==> config.mk <==
export PLATFORM = ihp-sg13g2
export DESIGN_NAME = instr_fetch_unit
export DESIGN_NICKNAME = d
export VERILOG_FILES = /design/src/rtl/ifu_pkg.sv /design/src/rtl/fetch_fifo.sv /design/src/rtl/instr_fetch_unit.sv
export SDC_FILE = /design/constraint.sdc
export NUM_CORES = 1
export LEC_CHECK = 0
export ABC_AREA = 1
export BUFFER_PORTS_ARGS = -buffer_cell sg13g2_buf_2
export CAP_MARGIN = 5
export CORE_ASPECT_RATIO = 0.8
export CORE_MARGIN = 24
export CORE_UTILIZATION = 58
export CTS_CLUSTER_DIAMETER = 30
export CTS_CLUSTER_SIZE = 8
export DETAILED_ROUTE_END_ITERATION = 6
export GPL_TIMING_DRIVEN = 1
export HOLD_SLACK_MARGIN = 0.08
export PLACE_DENSITY = 0.95
export SYNTH_ARGS = -nofsm -noshare
export SYNTH_HDL_FRONTEND = slang
export SYNTH_SLANG_ARGS = --single-unit
==> constraint.sdc <==
create_clock -name clk -period 7.2 [get_ports clk]
set_clock_uncertainty 0.05 [all_clocks]
set_input_delay 1.44 -clock clk [delete_from_list [all_inputs] [get_ports clk]]
set_output_delay 1.44 -clock clk [all_outputs]
set_load 0.1 [all_outputs]
==> src/rtl/ifu_pkg.sv <==
// ifu_pkg: shared state encoding, constants and entry layout for fetch.
// IFU_FAULT_EN adds the HALT state and a fault flag on each entry.
package ifu_pkg;

    localparam int IFU_XLEN = 32;
    localparam int PC_STEP = 4;
    localparam logic [31:0] NOP_INST = 32'h0000_0013;

    typedef enum logic [1:0] {
        IDLE = 2'd0,
        REQ  = 2'd1,
        KILL = 2'd2
`ifdef IFU_FAULT_EN
        ,
        HALT = 2'd3
`endif
    } ifu_state_e;

    typedef struct packed {
        logic [IFU_XLEN-1:0] pc;
        logic [31:0]         inst;
`ifdef IFU_FAULT_EN
        logic                fault;
`endif
    } fetch_entry_t;

endpackage

==> src/rtl/fetch_fifo.sv <==
// fetch_fifo: small synchronous FIFO holding fetched entries for decode.
// Flush empties it at the edge and wins over a same-cycle push or pop.
module fetch_fifo
    import ifu_pkg::*;
#(
    parameter int WIDTH = 64,
    parameter int DEPTH = 2,
    localparam int AW = $clog2(DEPTH),
    localparam int CW = AW + 1
) (
    input  logic             clk,
    input  logic             reset,
    input  logic             push,
    input  logic [WIDTH-1:0] push_data,
    input  logic             pop,
    input  logic             flush,
    output logic [CW-1:0]    count,
    output logic [WIDTH-1:0] head
);

    logic [WIDTH-1:0] mem_q [DEPTH];
    logic [WIDTH-1:0] mem_d [DEPTH];
    logic [AW-1:0]    wr_q, wr_d;
    logic [AW-1:0]    rd_q, rd_d;
    logic [CW-1:0]    count_q, count_d;

    assign count = count_q;
    assign head  = mem_q[rd_q];

    // Next pointers, occupancy and storage write.
    always_comb begin
        mem_d   = mem_q;
        wr_d    = wr_q;
        rd_d    = rd_q;
        count_d = count_q;
        if (flush) begin
            wr_d    = '0;
            rd_d    = '0;
            count_d = '0;
        end else begin
            if (push) begin
                mem_d[wr_q] = push_data;
                wr_d        = wr_q + AW'(1);
            end
            if (pop) begin
                rd_d = rd_q + AW'(1);
            end
            count_d = count_q + CW'(push) - CW'(pop);
        end
    end

    // Storage and pointer registers; storage clears so the head reads 0.
    always_ff @(posedge clk or posedge reset) begin
        if (reset) begin
            for (int i = 0; i < DEPTH; i++) begin
                mem_q[i] <= '0;
            end
            wr_q    <= '0;
            rd_q    <= '0;
            count_q <= '0;
        end else begin
            mem_q   <= mem_d;
            wr_q    <= wr_d;
            rd_q    <= rd_d;
            count_q <= count_d;
        end
    end

endmodule

==> src/rtl/instr_fetch_unit.sv <==
// instr_fetch_unit: next-PC logic, imem req/ack fetch and decode buffer.
// IFU_FAULT_EN adds imem_err/inst_fault and halts fetch after an error.
module instr_fetch_unit
    import ifu_pkg::*;
#(
    parameter int XLEN       = 32,
    parameter int FIFO_DEPTH = 2
) (
    input  logic            clk,
    input  logic            reset,
    input  logic [XLEN-1:0] pc_cur,
    output logic [XLEN-1:0] pc_next,
    input  logic            redirect_valid,
    input  logic [XLEN-1:0] redirect_pc,
    output logic            imem_req,
    output logic [XLEN-1:0] imem_addr,
    input  logic            imem_ack,
    input  logic [31:0]     imem_rdata,
`ifdef IFU_FAULT_EN
    input  logic            imem_err,
    output logic            inst_fault,
`endif
    output logic            inst_valid,
    output logic [31:0]     inst_data,
    output logic [XLEN-1:0] inst_pc,
    input  logic            inst_ready
);

    localparam int CW = $clog2(FIFO_DEPTH) + 1;

    // Same layout as fetch_entry_t, sized by this instance's XLEN.
    typedef struct packed {
        logic [XLEN-1:0] pc;
        logic [31:0]     inst;
`ifdef IFU_FAULT_EN
        logic            fault;
`endif
    } entry_t;

    ifu_state_e      state_q, state_d;
    logic [XLEN-1:0] addr_q, addr_d;
    logic [CW-1:0]   count;
    logic [CW:0]     occ;
    logic            pop;
    logic            push;
    logic            space;
    entry_t          push_entry;
    entry_t          head_entry;

    assign inst_valid = (count != '0);
    assign pop        = inst_valid & inst_ready;
    assign push       = (state_q == REQ) & imem_ack & ~redirect_valid;
    assign occ        = {1'b0, count} + (CW+1)'(push) - (CW+1)'(pop);
    assign space      = (occ < (CW+1)'(FIFO_DEPTH));

    assign imem_req  = (state_q == REQ) || (state_q == KILL);
    assign imem_addr = addr_q;

    assign inst_data = head_entry.inst;
    assign inst_pc   = head_entry.pc;
`ifdef IFU_FAULT_EN
    assign inst_fault = head_entry.fault;
`endif

    // Build the entry for an acked read; an errored read becomes a NOP.
    always_comb begin
        push_entry.pc   = addr_q;
        push_entry.inst = imem_rdata;
`ifdef IFU_FAULT_EN
        push_entry.fault = imem_err;
        if (imem_err) begin
            push_entry.inst = NOP_INST;
        end
`endif
    end

    fetch_fifo #(
        .WIDTH($bits(entry_t)),
        .DEPTH(FIFO_DEPTH)
    ) u_fifo (
        .clk      (clk),
        .reset    (reset),
        .push     (push),
        .push_data(push_entry),
        .pop      (pop),
        .flush    (redirect_valid),
        .count    (count),
        .head     (head_entry)
    );

    // Next state, next fetch address and next PC.
    always_comb begin
        state_d = state_q;
        addr_d  = addr_q;
        pc_next = pc_cur;
        if (redirect_valid) begin
            pc_next = redirect_pc;
            if ((state_q == REQ || state_q == KILL) && !imem_ack) begin
                // The open read cannot be aborted; drop it when it lands.
                state_d = KILL;
            end else begin
                // Bus is free this edge, so go straight to the target.
                state_d = REQ;
                addr_d  = redirect_pc;
            end
        end else begin
            unique case (state_q)
                IDLE: begin
                    if (space) begin
                        state_d = REQ;
                        addr_d  = pc_cur;
                    end
                end
                REQ: begin
                    if (imem_ack) begin
                        pc_next = addr_q + XLEN'(PC_STEP);
`ifdef IFU_FAULT_EN
                        if (imem_err) begin
                            state_d = HALT;
                        end else if (space) begin
                            state_d = REQ;
                            addr_d  = pc_next;
                        end else begin
                            state_d = IDLE;
                        end
`else
                        if (space) begin
                            state_d = REQ;
                            addr_d  = pc_next;
                        end else begin
                            state_d = IDLE;
                        end
`endif
                    end
                end
                KILL: begin
                    if (imem_ack) begin
                        state_d = REQ;
                        addr_d  = pc_cur;
                    end
                end
`ifdef IFU_FAULT_EN
                HALT: begin
                    state_d = HALT;
                end
`endif
                default: begin
                    state_d = IDLE;
                end
            endcase
        end
    end

    // State and request-address registers.
    always_ff @(posedge clk or posedge reset) begin
        if (reset) begin
            state_q <= IDLE;
            addr_q  <= '0;
        end else begin
            state_q <= state_d;
            addr_q  <= addr_d;
        end
    end

endmodule

==> Yosys cells after proc, flatten, opt, wreduce, memory -nomap -nowiden <==
Cells that the tools add are included.
W data, S select, Z words.
{ "totals": {"register_bits": 166, "in_bits": 101, "output_inout_bits": 130} }
{ "classes": {"add_sub_neg": 7, "order_cmp": 4, "n_eq_ne": 7, "n_mux": 28, "n_bitwise": 6, "reduce_logical": 12} }
{ "op_table": {"columns": ["op", "count"], "rows": [
  ["$mux W32", 9],
  ["$mux W64", 4],
  ["$bwmux W128", 1],
  ["$pmux W32 S3", 1],
  ["$demux W64 S1", 1],
  ["$add A32 B3 Y32 const B", 1],
  ["$mux W2", 6],
  ["$ne A3 B3 Y1 const B", 4],
  ["$pmux W2 S3", 1],
  ["$reduce_and A6 Y1", 1],
  ["$reduce_bool A2 Y1", 3],
  ["$mux W1", 5],
  ["$ge A2 B2 Y1 const B", 2],
  ["$not A1 Y2", 2],
  ["$reduce_bool A4 Y1", 1],
  ["$add A2 B1 Y3", 1],
  ["$and A1 B1 Y1", 3],
  ["$lt A3 B2 Y1 const B", 1],
  ["$reduce_and A3 Y1", 1],
  ["$sub A3 B1 Y3", 1],
  ["$add A1 B1 Y1 const B", 2],
  ["$add A2 B1 Y2", 1],
  ["$eq A2 B1 Y1 const B", 1],
  ["$eq A2 B2 Y1 const B", 1],
  ["9 further kinds", 10]
]} }

==> Longest topological paths before layout <==
Gate-level depths: netlist (run 1).
{ "depth": {"ltp_word": 10, "depth_mapped": 15, "mapped_depth_nobuf": 14} }

==> Modules after synthesis <==
From an unflattened synthesis (run 1), not the netlist that was laid out.
{ "hier_totals": {"hier_cells": 1015, "hier_area_um2": 16562.6} }
{ "modules_own_cells": {"columns": ["mod", "instances", "cells_per_inst", "area_per_inst_um2"], "rows": [
  ["fetch_fifo", 1, 580, 11350.9],
  ["instr_fetch_unit", 1, 435, 5211.7]
]} }

==> Worst setup path before layout (run 1) <==
Ideal clock, no wire load.
{ "synth_path": {"path_kind": "register -> output", "startpoint": "reg addr_q[3] (netlist: imem_addr[3])", "endpoint": "out pc_next[27]", "arrival_time_ns": 3.139, "required_time_ns": 5.710, "path_slack_ns": 2.571, "stages_incl_launch_ff": 15, "n_path_buf": 1, "cell_sequence": "dfrbpq_1 > nand2_2 > nor3_2 > nand4_1 > nor3_2 > nand4_1 > nor3_2 > nand4_1 > nor3_2 > nand4_1 > buf_4 > nor3_2 > xnor2_1 > nand2_1 > nand3_1"} }
{ "synth_between": {"elab_chain_len": 4} }
{ "synth_lines": {"columns": ["element", "line", "text"], "rows": [
  ["start, declared", "instr_fetch_unit.sv:41", "logic [XLEN-1:0] addr_q, addr_d;"],
  ["start signal, assigned", "instr_fetch_unit.sv:161", "addr_q <= addr_d;"],
  ["$add A32 B3 Y32", "instr_fetch_unit.sv:116", "pc_next = addr_q + XLEN'(PC_STEP);"],
  ["$mux W32", "instr_fetch_unit.sv:115", "if (imem_ack) begin"],
  ["$mux W32", "instr_fetch_unit.sv:107", "unique case (state_q)"],
  ["$mux W32", "instr_fetch_unit.sv:96", "if (redirect_valid) begin"],
  ["end, declared", "instr_fetch_unit.sv:12", "output logic [XLEN-1:0] pc_next,"]
]} }
Every way passes these cells.

==> Worst setup path after layout (run 1) <==
{ "layout_path": {"startpoint": "reg addr_q[3] (netlist: imem_addr[3])", "endpoint": "out pc_next[29]"} }
The elaborated chain is that of the path after synthesis.

==> metrics.log, run 1 <==
[metrics] classification of the worst setup path: flip-flop to output pin
[metrics] Reg2Reg Depth: 14
[metrics] capturing element type of the critical path: output pin
[metrics] final number of setup-violating endpoints: 0
[metrics] number of hold buffers added after cts: 0
[metrics] Max rail drop VDD: 5.78 mV
[metrics] warning count from the yosys run: 1
[metrics] final standard cell area without fillers: 19300 µm²
[metrics] DRC violation count after routing: 0
[metrics] required time of the critical path: 5.71 ns
[metrics] clock root cell: sg13g2_buf_8
[metrics] post-CTS clock slew at the launch and capture registers of the worst setup and hold paths: 0.03 ns
[metrics] unrepaired setup endpoints after global routing: no
[metrics] count of cells along the worst hold path: 2
[metrics] area growth from synthesis to layout: 25.8%
[metrics] Peak Freq: 0.197 GHz
[metrics] maximum number of pins on one net before global-route repair: 17
[metrics] Static Leak: 0.546 µW
[metrics] startpoint kind of the worst setup timing path: flip-flop
[metrics] Worst R2R Start: imem_addr[3]$_DFFE_PP0P_
[metrics] first-pass GRT wire length: 57000 µm
[metrics] num tapcells: 0
[metrics] antenna violations before repair: 0
[metrics] total via count in the routed design: 8004
[metrics] Die Y: 193 µm
[metrics] Post-Syn Nets: 1063
[metrics] min cycle time layout: 5.08 ns
[metrics] Avg Inst Size Synth: 15.9 µm²
[metrics] Antenna diodes: 0
[metrics] depth of the CTS H-tree: 5
[metrics] largest fanout of any net on the critical path: 7
[metrics] hold path endpoint: u_fifo.mem_q[122]$_DFFE_PP0P_
[metrics] top cell family by delay on the critical path: simple AND/OR/NAND/NOR gates
[metrics] number of DRC violations after detailed-routing iteration 0: 547
[metrics] most frequent cell on the critical path: sg13g2_nor3_2
[metrics] width of the die: 230 µm
[metrics] total wire length after detailed routing: 37900 µm
[metrics] layout cell share with drive strength beyond 1: 22.7%
[metrics] Final nets: 1390
[metrics] clock tree sinks: 166
[metrics] pins over their fanout limit: 1
[metrics] mapped cell area: 15300 µm²
[metrics] Via-to-Cell Ratio: 6.19
[metrics] Worst Max-Slew Pin Slew: 0.339 ns
[metrics] remaining number of nets flagged by the antenna check after routing: 0
[metrics] endpoint of the worst register-to-register path: imem_addr[30]$_DFFE_PP0P_
[metrics] cells after synthesis: 962
[metrics] core box area: 25400 µm²
[metrics] post-place instance area: 17700 µm²
[metrics] worst min-delay path category: flip-flop to flip-flop
[metrics] reg-to-reg slack, setup: 3.97 ns
[metrics] clock latency at the later pin of the worst-skew pair: 0.37 ns
[metrics] worst slack at placement: 2.68 ns
[metrics] maximum number of buffers from clock root to sink: 3
[metrics] number of rows created at floorplan: 37
[metrics] overall fraction of global-route tracks in use: 11.1%
[metrics] Die Footprint: 44400 µm²
[metrics] via count of the first global-routing pass: 8181
[metrics] total stage count of the critical path: 15
[metrics] Pins Over Slew Limit: 0
[metrics] violated checks: max-fanout violations
[metrics] initial core utilization: 60.4%
[metrics] Worst Hold Launch: u_fifo.mem_q[122]$_DFFE_PP0P_
[metrics] list of most frequent post-synthesis cells: 269 x sg13g2_nand2_1, 166 x sg13g2_dfrbpq_1, 140 x sg13g2_o21ai_1
[metrics] number of storage elements in the synthesis netlist: 166
[metrics] final hold violation count: 0
[metrics] number of maximum-capacitance constraint violations: 0
[metrics] I/O Pins: 231
[metrics] share of synthesized area occupied by flip-flops and latches: 53.1%
[metrics] number of instances resized during post-cts repair: 0
[metrics] HPWL after detailed placement: 29600 µm
[metrics] CTS tree: built
[metrics] arrival time at the worst endpoint: 3.59 ns
[metrics] main flop type after synthesis: sg13g2_dfrbpq_1
[metrics] number of port buffers: 230
[metrics] fin crit share: 70.6%
[metrics] cell with the most instances after synthesis: sg13g2_nand2_1
[metrics] area share of the largest cell type after synthesis: 53.1%
[metrics] number of different library cells in the post-synthesis netlist: 24
[metrics] status: complete, but fails checks
[metrics] Power Density: 270 nW/µm²
[metrics] post-CTS setup buffer count: 0
[metrics] cell types with the largest area share after synthesis: sg13g2_dfrbpq_1 53%, sg13g2_nand2_1 13%, sg13g2_o21ai_1 8.3%, sg13g2_mux2_1 7.6%, sg13g2_buf_1 2.9%
[metrics] Routability Congestion: 0.600
[metrics] iteration count of the initial detailed-routing pass: 4
[metrics] worst max-slew margin expressed relative to the limit: 86.5%
[metrics] final setup TNS: 0 ns
[metrics] longest individual stage delay on the worst path: 0.35 ns
[metrics] buffers plus inverters on the worst setup path: 1
[metrics] Final WS setup: 2.12 ns
[metrics] slowest CP cell: sg13g2_nor3_2
[metrics] gr ovfl total: 0
[metrics] WL per Instance: 29.3 µm
[metrics] number of buffers added by the clock tree synthesis step: 49
[metrics] cell type contributing the most total cell area after synthesis: sg13g2_dfrbpq_1
[metrics] CP Cell Sequence: nand2_2 > nor3_2 > nand4_1 > nor3_2 > nand4_1 > nor3_2 > nand4_1 > nor3_2 > nand4_1 > nor3_2 > nand2_2 > nand2_2 > nand3_1 > nand3_1 > buf_2
[cell families after synthesis]
kind of cell / share of synthesized area (%)
buffers and inverters: 5.76
AOI/OAI and AO/OA: 13.2
and+or+nand+nor: 19.0
muxes: 7.58
xor gates and xnor gates: 1.42
DFF: 53.1
[state kept, by name, summed over array words and instances (netlist names)]
signal,count
imem_addr,32
u_fifo.rd_q,1
u_fifo.mem_q,128
u_fifo.count,2
u_fifo.wr_q,1
state_q,2
[placed cells by master (no fill, tap or decap)]
| master | synthesis | routed |
|---|---|---|
| sg13g2_nand2_1 | 269 | 269 |
| sg13g2_buf_2 | 1 | 230 |
| sg13g2_dfrbpq_1 | 166 | 166 |
| sg13g2_o21ai_1 | 140 | 140 |
| sg13g2_buf_1 | 61 | 109 |
| sg13g2_inv_1 | 74 | 80 |
| sg13g2_mux2_1 | 64 | 64 |
| sg13g2_nand3_1 | 47 | 47 |
| sg13g2_buf_8 | 0 | 33 |
| sg13g2_nor2_1 | 26 | 26 |
| sg13g2_a221oi_1 | 23 | 23 |
| sg13g2_a22oi_1 | 23 | 23 |
| sg13g2_a21oi_1 | 18 | 18 |
| sg13g2_buf_16 | 0 | 16 |
| sg13g2_xnor2_1 | 14 | 14 |
| sg13g2_nand2_2 | 7 | 7 |
| sg13g2_nor2b_1 | 6 | 6 |
| sg13g2_nor3_2 | 5 | 5 |
| sg13g2_nand4_1 | 4 | 4 |
| sg13g2_and2_1 | 4 | 4 |
| sg13g2_nor3_1 | 3 | 3 |
| sg13g2_inv_2 | 2 | 2 |
| sg13g2_nand2b_1 | 2 | 2 |
| sg13g2_nand3b_1 | 1 | 1 |
| sg13g2_xor2_1 | 1 | 1 |
[worst max-delay path by stage]
stage / end / slack (ns) / start
finish: pc_next[29] / 2.12 / imem_addr[3]$_DFFE_PP0P_
global route: pc_next[29] / 1.89 / imem_addr[3]$_DFFE_PP0P_
CTS: pc_next[29] / 2.24 / imem_addr[3]$_DFFE_PP0P_
detailed placement: pc_next[29] / 2.68 / imem_addr[3]$_DFFE_PP0P_
global placement: pc_next[29] / 2.91 / imem_addr[3]$_DFFE_PP0P_
floorplan: pc_next[27] / 2.57 / imem_addr[3]$_DFFE_PP0P_
[through the flow]
stage | hold WS (ns) | utilization [%] | instances | total power [µW]
after floorplan | 0.218 | - | 962 | 3700
after global placement | 0.227 | 69.9 | 1238 | 4180
after detailed placement | 0.231 | 69.9 | 1238 | 4230
after CTS | 0.239 | 76.0 | 1293 | 5210
after global routing | 0.247 | 76.0 | 1293 | 5410
final | 0.236 | 76.0 | 1293 | 5210
[report_power, final]
part,total (µW),internal [µW],switching (µW)
Combinational,2250,507,1740
Sequential,2000,1830,173
Clock,956,661,296
Total,5210,3000,2210
[area by class of cell]
class	count	area (µm²)
multi-input combinational	657	6310
inverter	76	417
clock inverter	6	32.7
timing repair buffer	339	2880
fill	990	6100
sequential	166	8130
clock buffer	49	1500
[worst reg2reg max path: cells and delay by family (launching register included)]
family           cells  stage delay, ns
AO/OA/AOI/OAI        1            0.10
flip-flops           1            0.25
AND/OR/NAND/NOR     13            2.69
[layer usage]
layer,GRT usage (%),wire length [µm],up-vias
Metal1,-,-,4004
Metal2,25.8,18200,3733
Metal3,19.2,18500,267
Metal4,0.130,1220,0
Metal5,0,0,-
No activity file was read; power rests on OpenSTA's default activity.
==> inputs of run 2 (changes only) <==
Settings changed: CORE_UTILIZATION 58 to 49, PLACE_DENSITY 0.95 to 0.88.
Clock period 7.2 ns to 4.26 ns, I/O delays scaled along.
==> metrics.log, run 2 (synthesis results as in run 1) <==
[metrics] maximum number of buffers from clock root to sink: 3
[metrics] I/O Pins: 231
[metrics] Peak Freq: 0.244 GHz
[metrics] Placed Cells: 1245
[metrics] initial core utilization: 50.1%
[metrics] Metal3 WL: 18000 µm
[metrics] most frequent standard cell in the layout excluding fill and tap cells: sg13g2_nand2_1
[metrics] Final WS setup: 0.169 ns
[metrics] clock latency at the later pin of the worst-skew pair: 0.38 ns
[metrics] pins over their fanout limit: 1
[metrics] antenna violations before repair: 0
[metrics] number of rows created at floorplan: 41
[metrics] Antenna diodes: 0
[metrics] first-pass GRT wire length: 57100 µm
[metrics] Metal4 layer wire length in the routed design: 1020 µm
[metrics] final number of setup-violating endpoints: 0
[metrics] FILL cells: 1495
[metrics] worst max-slew margin expressed relative to the limit: 88.9%
[metrics] classification of the worst setup path: flip-flop to output pin
[metrics] status: complete, but fails checks
[metrics] CTS tree: built
[metrics] flip-flop count of the largest register after layout: 128
[metrics] gr ovfl total: 0
[metrics] Worst Max-Slew Pin Slew: 0.279 ns
[metrics] post-CTS clock slew at the launch and capture registers of the worst setup and hold paths: 0.03 ns
[metrics] Die Footprint: 50700 µm²
[metrics] remaining number of nets flagged by the antenna check after routing: 0
[metrics] min cycle time layout: 4.09 ns
[metrics] violated checks: max-fanout violations
[metrics] HPWL after detailed placement: 30100 µm
[metrics] layout cell share with drive strength beyond 1: 22.5%
[metrics] fin crit share: 96.0%
[metrics] DRC violation count after routing: 0
[metrics] commonest non-fill, non-tap cells in the layout: 269 x sg13g2_nand2_1, 231 x sg13g2_buf_2, 166 x sg13g2_dfrbpq_1
[metrics] depth of the CTS H-tree: 5
[metrics] Routability Congestion: 0.592
[metrics] worst min-delay path category: flip-flop to flip-flop
[metrics] capturing element type of the critical path: output pin
[metrics] worst slack at placement: 0.268 ns
[metrics] Largest Register: u_fifo.mem_q
[metrics] iteration count of the initial detailed-routing pass: 7
[metrics] post-place instance area: 17800 µm²
[metrics] Via-to-Cell Ratio: 6.10
[metrics] core box area: 30600 µm²
[metrics] Pins Over Slew Limit: 0
[metrics] number of maximum-capacitance constraint violations: 0
[metrics] number of buffers added by the clock tree synthesis step: 49
[metrics] clock tree sinks: 166
[metrics] required time of the critical path: 3.36 ns
[metrics] Static Leak: 0.843 µW
[metrics] area growth from synthesis to layout: 26.8%
[metrics] total via count in the routed design: 8010
[metrics] number of hold buffers added after cts: 0
[metrics] total wire length after detailed routing: 37700 µm
[metrics] largest fanout of any net on the critical path: 5
[metrics] final instance count without filler cells: 1313
[metrics] via count of the first global-routing pass: 8257
[metrics] Die Y: 206 µm
[metrics] num tapcells: 0
[metrics] width of the die: 246 µm
[metrics] WL per Instance: 28.7 µm
[metrics] total routed wire length on the Metal2 layer: 18600 µm
[metrics] Max rail drop VDD: 8.74 mV
[metrics] startpoint kind of the worst setup timing path: flip-flop
[metrics] maximum number of pins on one net before global-route repair: 17
[metrics] Power Density: 452 nW/µm²
[metrics] arrival time at the worst endpoint: 3.19 ns
[metrics] final standard cell area without fillers: 19400 µm²
[metrics] final hold violation count: 0
[metrics] number of DRC violations after detailed-routing iteration 0: 597
[metrics] clock root cell: sg13g2_buf_8
[metrics] worst hold slack: 0.238 ns
[metrics] overall fraction of global-route tracks in use: 9.64%
[metrics] final setup TNS: 0 ns
[metrics] Final nets: 1410
[metrics] number of port buffers: 230
==> run 2: changes by cell type in the layout (fill, tap and decap cells not counted) <==
| cell | delta |
|---|---|
| sg13g2_buf_1 | +17 |
| sg13g2_buf_4 | +2 |
| sg13g2_buf_2 | +1 |
==> run 2: power by group <==
part / switching [µW] / internal [µW]
clock network: 517 / 1120
registers: 285 / 3090
logic: 2910 / 863
==> run 2: worst max-delay path, stage by stage (launching register included) <==
cell             delay [ns]
sg13g2_dfrbpq_1        0.25
sg13g2_nand2_2         0.10
sg13g2_nor3_2          0.16
sg13g2_nand4_1         0.30
sg13g2_nor3_2          0.20
sg13g2_nand4_1         0.19
sg13g2_nor3_2          0.20
sg13g2_nand4_1         0.22
sg13g2_nor3_2          0.21
sg13g2_nand4_1         0.20
sg13g2_nor3_2          0.15
sg13g2_buf_1           0.13
sg13g2_nand2_2         0.08
sg13g2_nand2_2         0.05
sg13g2_nand3_1         0.07
sg13g2_nand2_1         0.06
sg13g2_buf_2           0.23
==> run 2: cell type report <==
| class | count | area, µm² | share of cell area (%) |
|---|---|---|---|
| Sequential cell | 166 | 8130 | 41.8 |
| Multi-Input combinational cell | 657 | 6310 | 32.5 |
| Timing Repair Buffer | 359 | 3040 | 15.6 |
| Clock buffer | 49 | 1500 | 7.74 |
| Inverter | 76 | 417 | 2.15 |
| Clock inverter | 6 | 32.7 | 0.168 |
==> run 2: what timing repair did <==
item                                    CTS  global route
setup buffers                             3            10
gates resized for setup                   0             2
endpoints found under the setup margin    6             8
pin swaps                                 2             7
cloned                                    0             0
==> run 2: metal layers <==
layer   GRT usage [%]  share of wire (%)
Metal3           16.6                 48
Metal5         0.0674               0.30
Metal4        0.00865                2.7
Metal2           22.5                 49
==> run 2: worst paths after layout <==
kind                                               start                       endpoint  slack, ns  cells after the start
max                             imem_addr[3]$_DFFE_PP0P_                    pc_next[31]       0.17                     16
min                        u_fifo.mem_q[120]$_DFFE_PP0P_  u_fifo.mem_q[120]$_DFFE_PP0P_       0.24                      2
max reg2reg                     imem_addr[3]$_DFFE_PP0P_      imem_addr[26]$_DFFE_PP0P_       1.43                     15
min reg2reg                u_fifo.mem_q[120]$_DFFE_PP0P_  u_fifo.mem_q[120]$_DFFE_PP0P_       0.24                      2
max in group asynchronous                          reset  u_fifo.mem_q[122]$_DFFE_PP0P_       2.34                      6
min in group asynchronous                          reset         state_q[1]$_DFFE_PP0P_       0.82                      2
==> run 2: metrics by stage <==
stage / power, µW / utilization (%)
finish: 8790 / 63.6
global route: 9150 / 63.6
CTS: 8810 / 63.3
detailed placement: 7160 / 58.2
global placement: 7080 / 58.2
floorplan: 6260 / -
==> inputs of run 3 (changes only) <==
Settings changed: ABC_AREA 1 to unset, CORE_MARGIN 24 to 20, CORE_UTILIZATION 49 to 50.
==> metrics.log, run 3 <==
[metrics] Via-to-Cell Ratio: 6.88
[metrics] warning count from the yosys run: 1
[metrics] final instance count without filler cells: 1218
[metrics] Die Footprint: 51400 µm²
[metrics] register cell area after layout: 8130 µm²
[metrics] post-CTS setup buffer count: 0
[metrics] list of most frequent post-synthesis cells: 201 x sg13g2_mux2_1, 166 x sg13g2_dfrbpq_1, 56 x sg13g2_buf_1
[metrics] share of synthesized area occupied by flip-flops and latches: 46.7%
[metrics] startpoint kind of the worst setup timing path: flip-flop
[metrics] clock root cell: sg13g2_buf_8
[metrics] mapped cell area: 17400 µm²
[metrics] remaining number of nets flagged by the antenna check after routing: 0
[metrics] first-pass GRT wire length: 62800 µm
[metrics] CTS tree: built
[metrics] flip-flop count of the largest register after layout: 128
[metrics] classification of the worst setup path: flip-flop to output pin
[metrics] Die Y: 207 µm
[metrics] total routed wire length on the Metal2 layer: 20500 µm
[metrics] core box area: 33900 µm²
[metrics] number of maximum-capacitance constraint violations: 0
[metrics] total wire length after detailed routing: 42300 µm
[metrics] worst min-delay path category: flip-flop to flip-flop
[metrics] Worst Max-Slew Pin Slew: 0.579 ns
[metrics] number of different library cells in the post-synthesis netlist: 33
[metrics] iteration count of the initial detailed-routing pass: 5
[metrics] largest fanout of any net on the critical path: 8
[metrics] Power Density: 429 nW/µm²
[metrics] required time of the critical path: 3.36 ns
[metrics] final hold violation count: 0
[metrics] layout cell share with drive strength beyond 1: 23.9%
[metrics] post-CTS clock slew at the launch and capture registers of the worst setup and hold paths: 0.03 ns
[metrics] Post-Syn Nets: 1012
[metrics] Pins Over Slew Limit: 0
[metrics] initial core utilization: 51.4%
[metrics] cells after synthesis: 911
[metrics] overall fraction of global-route tracks in use: 10.6%
[metrics] Routability Congestion: 0.594
[metrics] gr ovfl total: 0
[metrics] violated checks: max-fanout violations
[metrics] cell type contributing the most total cell area after synthesis: sg13g2_dfrbpq_1
[metrics] main flop type after synthesis: sg13g2_dfrbpq_1
[metrics] width of the die: 249 µm
[metrics] number of DRC violations after detailed-routing iteration 0: 479
[metrics] capturing element type of the critical path: output pin
[metrics] final number of setup-violating endpoints: 0
[metrics] FILL cells: 1674
[metrics] area taken by multi-input logic gates: 8070 µm²
[metrics] final setup TNS: 0 ns
[metrics] cell with the most instances after synthesis: sg13g2_mux2_1
[metrics] area growth from synthesis to layout: 19.9%
[metrics] fin crit share: 77.9%
[metrics] cell types with the largest area share after synthesis: sg13g2_dfrbpq_1 47%, sg13g2_mux2_1 21%, sg13g2_a22oi_1 2.9%, sg13g2_nand3_1 2.6%, sg13g2_a21o_1 2.4%
[metrics] clock latency at the later pin of the worst-skew pair: 0.37 ns
[metrics] maximum number of buffers from clock root to sink: 3
[metrics] number of hold buffers added after cts: 0
[metrics] Final nets: 1315
[metrics] via count of the first global-routing pass: 8624
[metrics] Placed Cells: 1163
[metrics] Static Leak: 0.969 µW
[metrics] Avg Inst Size Synth: 19.1 µm²
[metrics] Antenna diodes: 0
[metrics] worst max-slew margin expressed relative to the limit: 76.9%
[metrics] antenna violations before repair: 0
[metrics] DRC violation count after routing: 0
[metrics] commonest non-fill, non-tap cells in the layout: 233 x sg13g2_buf_2, 201 x sg13g2_mux2_1, 166 x sg13g2_dfrbpq_1
[metrics] maximum number of pins on one net before global-route repair: 17
[metrics] unrepaired setup endpoints after global routing: no
[metrics] Metal4 layer wire length in the routed design: 1850 µm
[metrics] depth of the CTS H-tree: 5
[metrics] number of storage elements in the synthesis netlist: 166
[metrics] number of port buffers: 230
[metrics] number of instances resized during post-cts repair: 0
[metrics] Largest Register: u_fifo.mem_q
[metrics] Metal3 WL: 19800 µm
[metrics] number of rows created at floorplan: 43
[metrics] Peak Freq: 0.301 GHz
[metrics] area share of the largest cell type after synthesis: 46.7%
[metrics] clock tree sinks: 166
[metrics] total via count in the routed design: 8376
[metrics] WL per Instance: 34.7 µm
[metrics] pins over their fanout limit: 1
[metrics] arrival time at the worst endpoint: 2.42 ns
[metrics] reg-to-reg slack, setup: 1.79 ns
[metrics] most frequent standard cell in the layout excluding fill and tap cells: sg13g2_buf_2
[metrics] status: complete, but fails checks
[metrics] HPWL after detailed placement: 33200 µm
[metrics] num tapcells: 0
[metrics] I/O Pins: 231
[metrics] min cycle time layout: 3.32 ns
[metrics] number of buffers added by the clock tree synthesis step: 49
[metrics] Max rail drop VDD: 9.61 mV
## run 3: cell count changes in the layout (fill, tap and decap cells not counted), sizes merged, moves of 7 or more
cell    before  now
nor2b        6   16
nand2      276   34
nand4        4   29
nand2b       2   11
inv         82   23
or4          0   12
nand3b       1    8
a22oi       23   46
o21ai      140   46
a21o         0   33
mux2        64  201
## run 3: layout make-up
| type | instances | area share, % |
|---|---|---|
| clock buffer | 49 | 7.20 |
| clock inverter | 6 | 0.156 |
| inverter | 17 | 0.452 |
| multi-input combinational | 619 | 38.7 |
| sequential | 166 | 39.0 |
| timing repair buffer | 361 | 14.6 |
## run 3: cells by family (layout without fill, tap and decap cells)
logic type	count (synthesis)	count (layout)	synth area share, %
XOR/XNOR	26	26	2.17
AND/OR/NAND/NOR	223	223	12.5
AO/OA/AOI/OAI	169	169	10.7
flip-flops	166	166	46.7
multiplexers	201	201	21.0
buffers and inverters	126	433	6.93
## run 3: per-layer routing
layer / GRT usage, % / part of all wire, % / vias up
Metal2: 25.0 / 48 / 3936
Metal5: 0.0538 / 0.26 / -
Metal1: - / - / 4065
Metal4: 0.190 / 4.4 / 16
Metal3: 17.9 / 47 / 359
## run 3: through the flow
| step | hold WS [ns] | utilization (%) | setup slack [ns] | cell area (µm²) | power (µW) |
|---|---|---|---|---|---|
| finish | 0.264 | 61.7 | 0.941 | 20900 | 8960 |
| global placement | 0.258 | 57.1 | 1.33 | 19300 | 7230 |
| detailed placement | 0.259 | 57.1 | 1.24 | 19300 | 7310 |
| CTS | 0.268 | 61.7 | 0.970 | 20900 | 8970 |
| global route | 0.275 | 61.7 | 0.801 | 20900 | 9260 |
| floorplan | 0.249 | - | 0.327 | 17400 | 6590 |
## run 3: power by group
group          internal, µW  switching (µW)  total (µW)
Sequential             3120             365        3490
Clock                  1120             521        1640
Combinational          1100            2730        3840
## run 3: path summary, 6_finish.rpt
check / startpoint / end / cells after the start
max in group asynchronous: reset / u_fifo.mem_q[54]$_DFFE_PP0P_ / 6
worst min register to register: u_fifo.mem_q[60]$_DFFE_PP0P_ / u_fifo.mem_q[60]$_DFFE_PP0P_ / 1
worst max-delay path: imem_addr[11]$_DFFE_PP0P_ / pc_next[28] / 8
min in group asynchronous: reset / u_fifo.mem_q[92]$_DFFE_PP0P_ / 2
worst max register to register: state_q[0]$_DFFE_PP0P_ / u_fifo.mem_q[97]$_DFFE_PP0P_ / 7
worst min-delay path: u_fifo.mem_q[60]$_DFFE_PP0P_ / u_fifo.mem_q[60]$_DFFE_PP0P_ / 1
## run 3: critical path: stages (launching register included)
cell and delay [ns]:
sg13g2_dfrbpq_1 0.28, sg13g2_nand4_1 0.34, sg13g2_nor4_2 0.40, sg13g2_buf_1 0.25
sg13g2_buf_1 0.21, sg13g2_nand2_1 0.09, sg13g2_xnor2_1 0.13, sg13g2_o21ai_1 0.10
sg13g2_buf_2 0.24
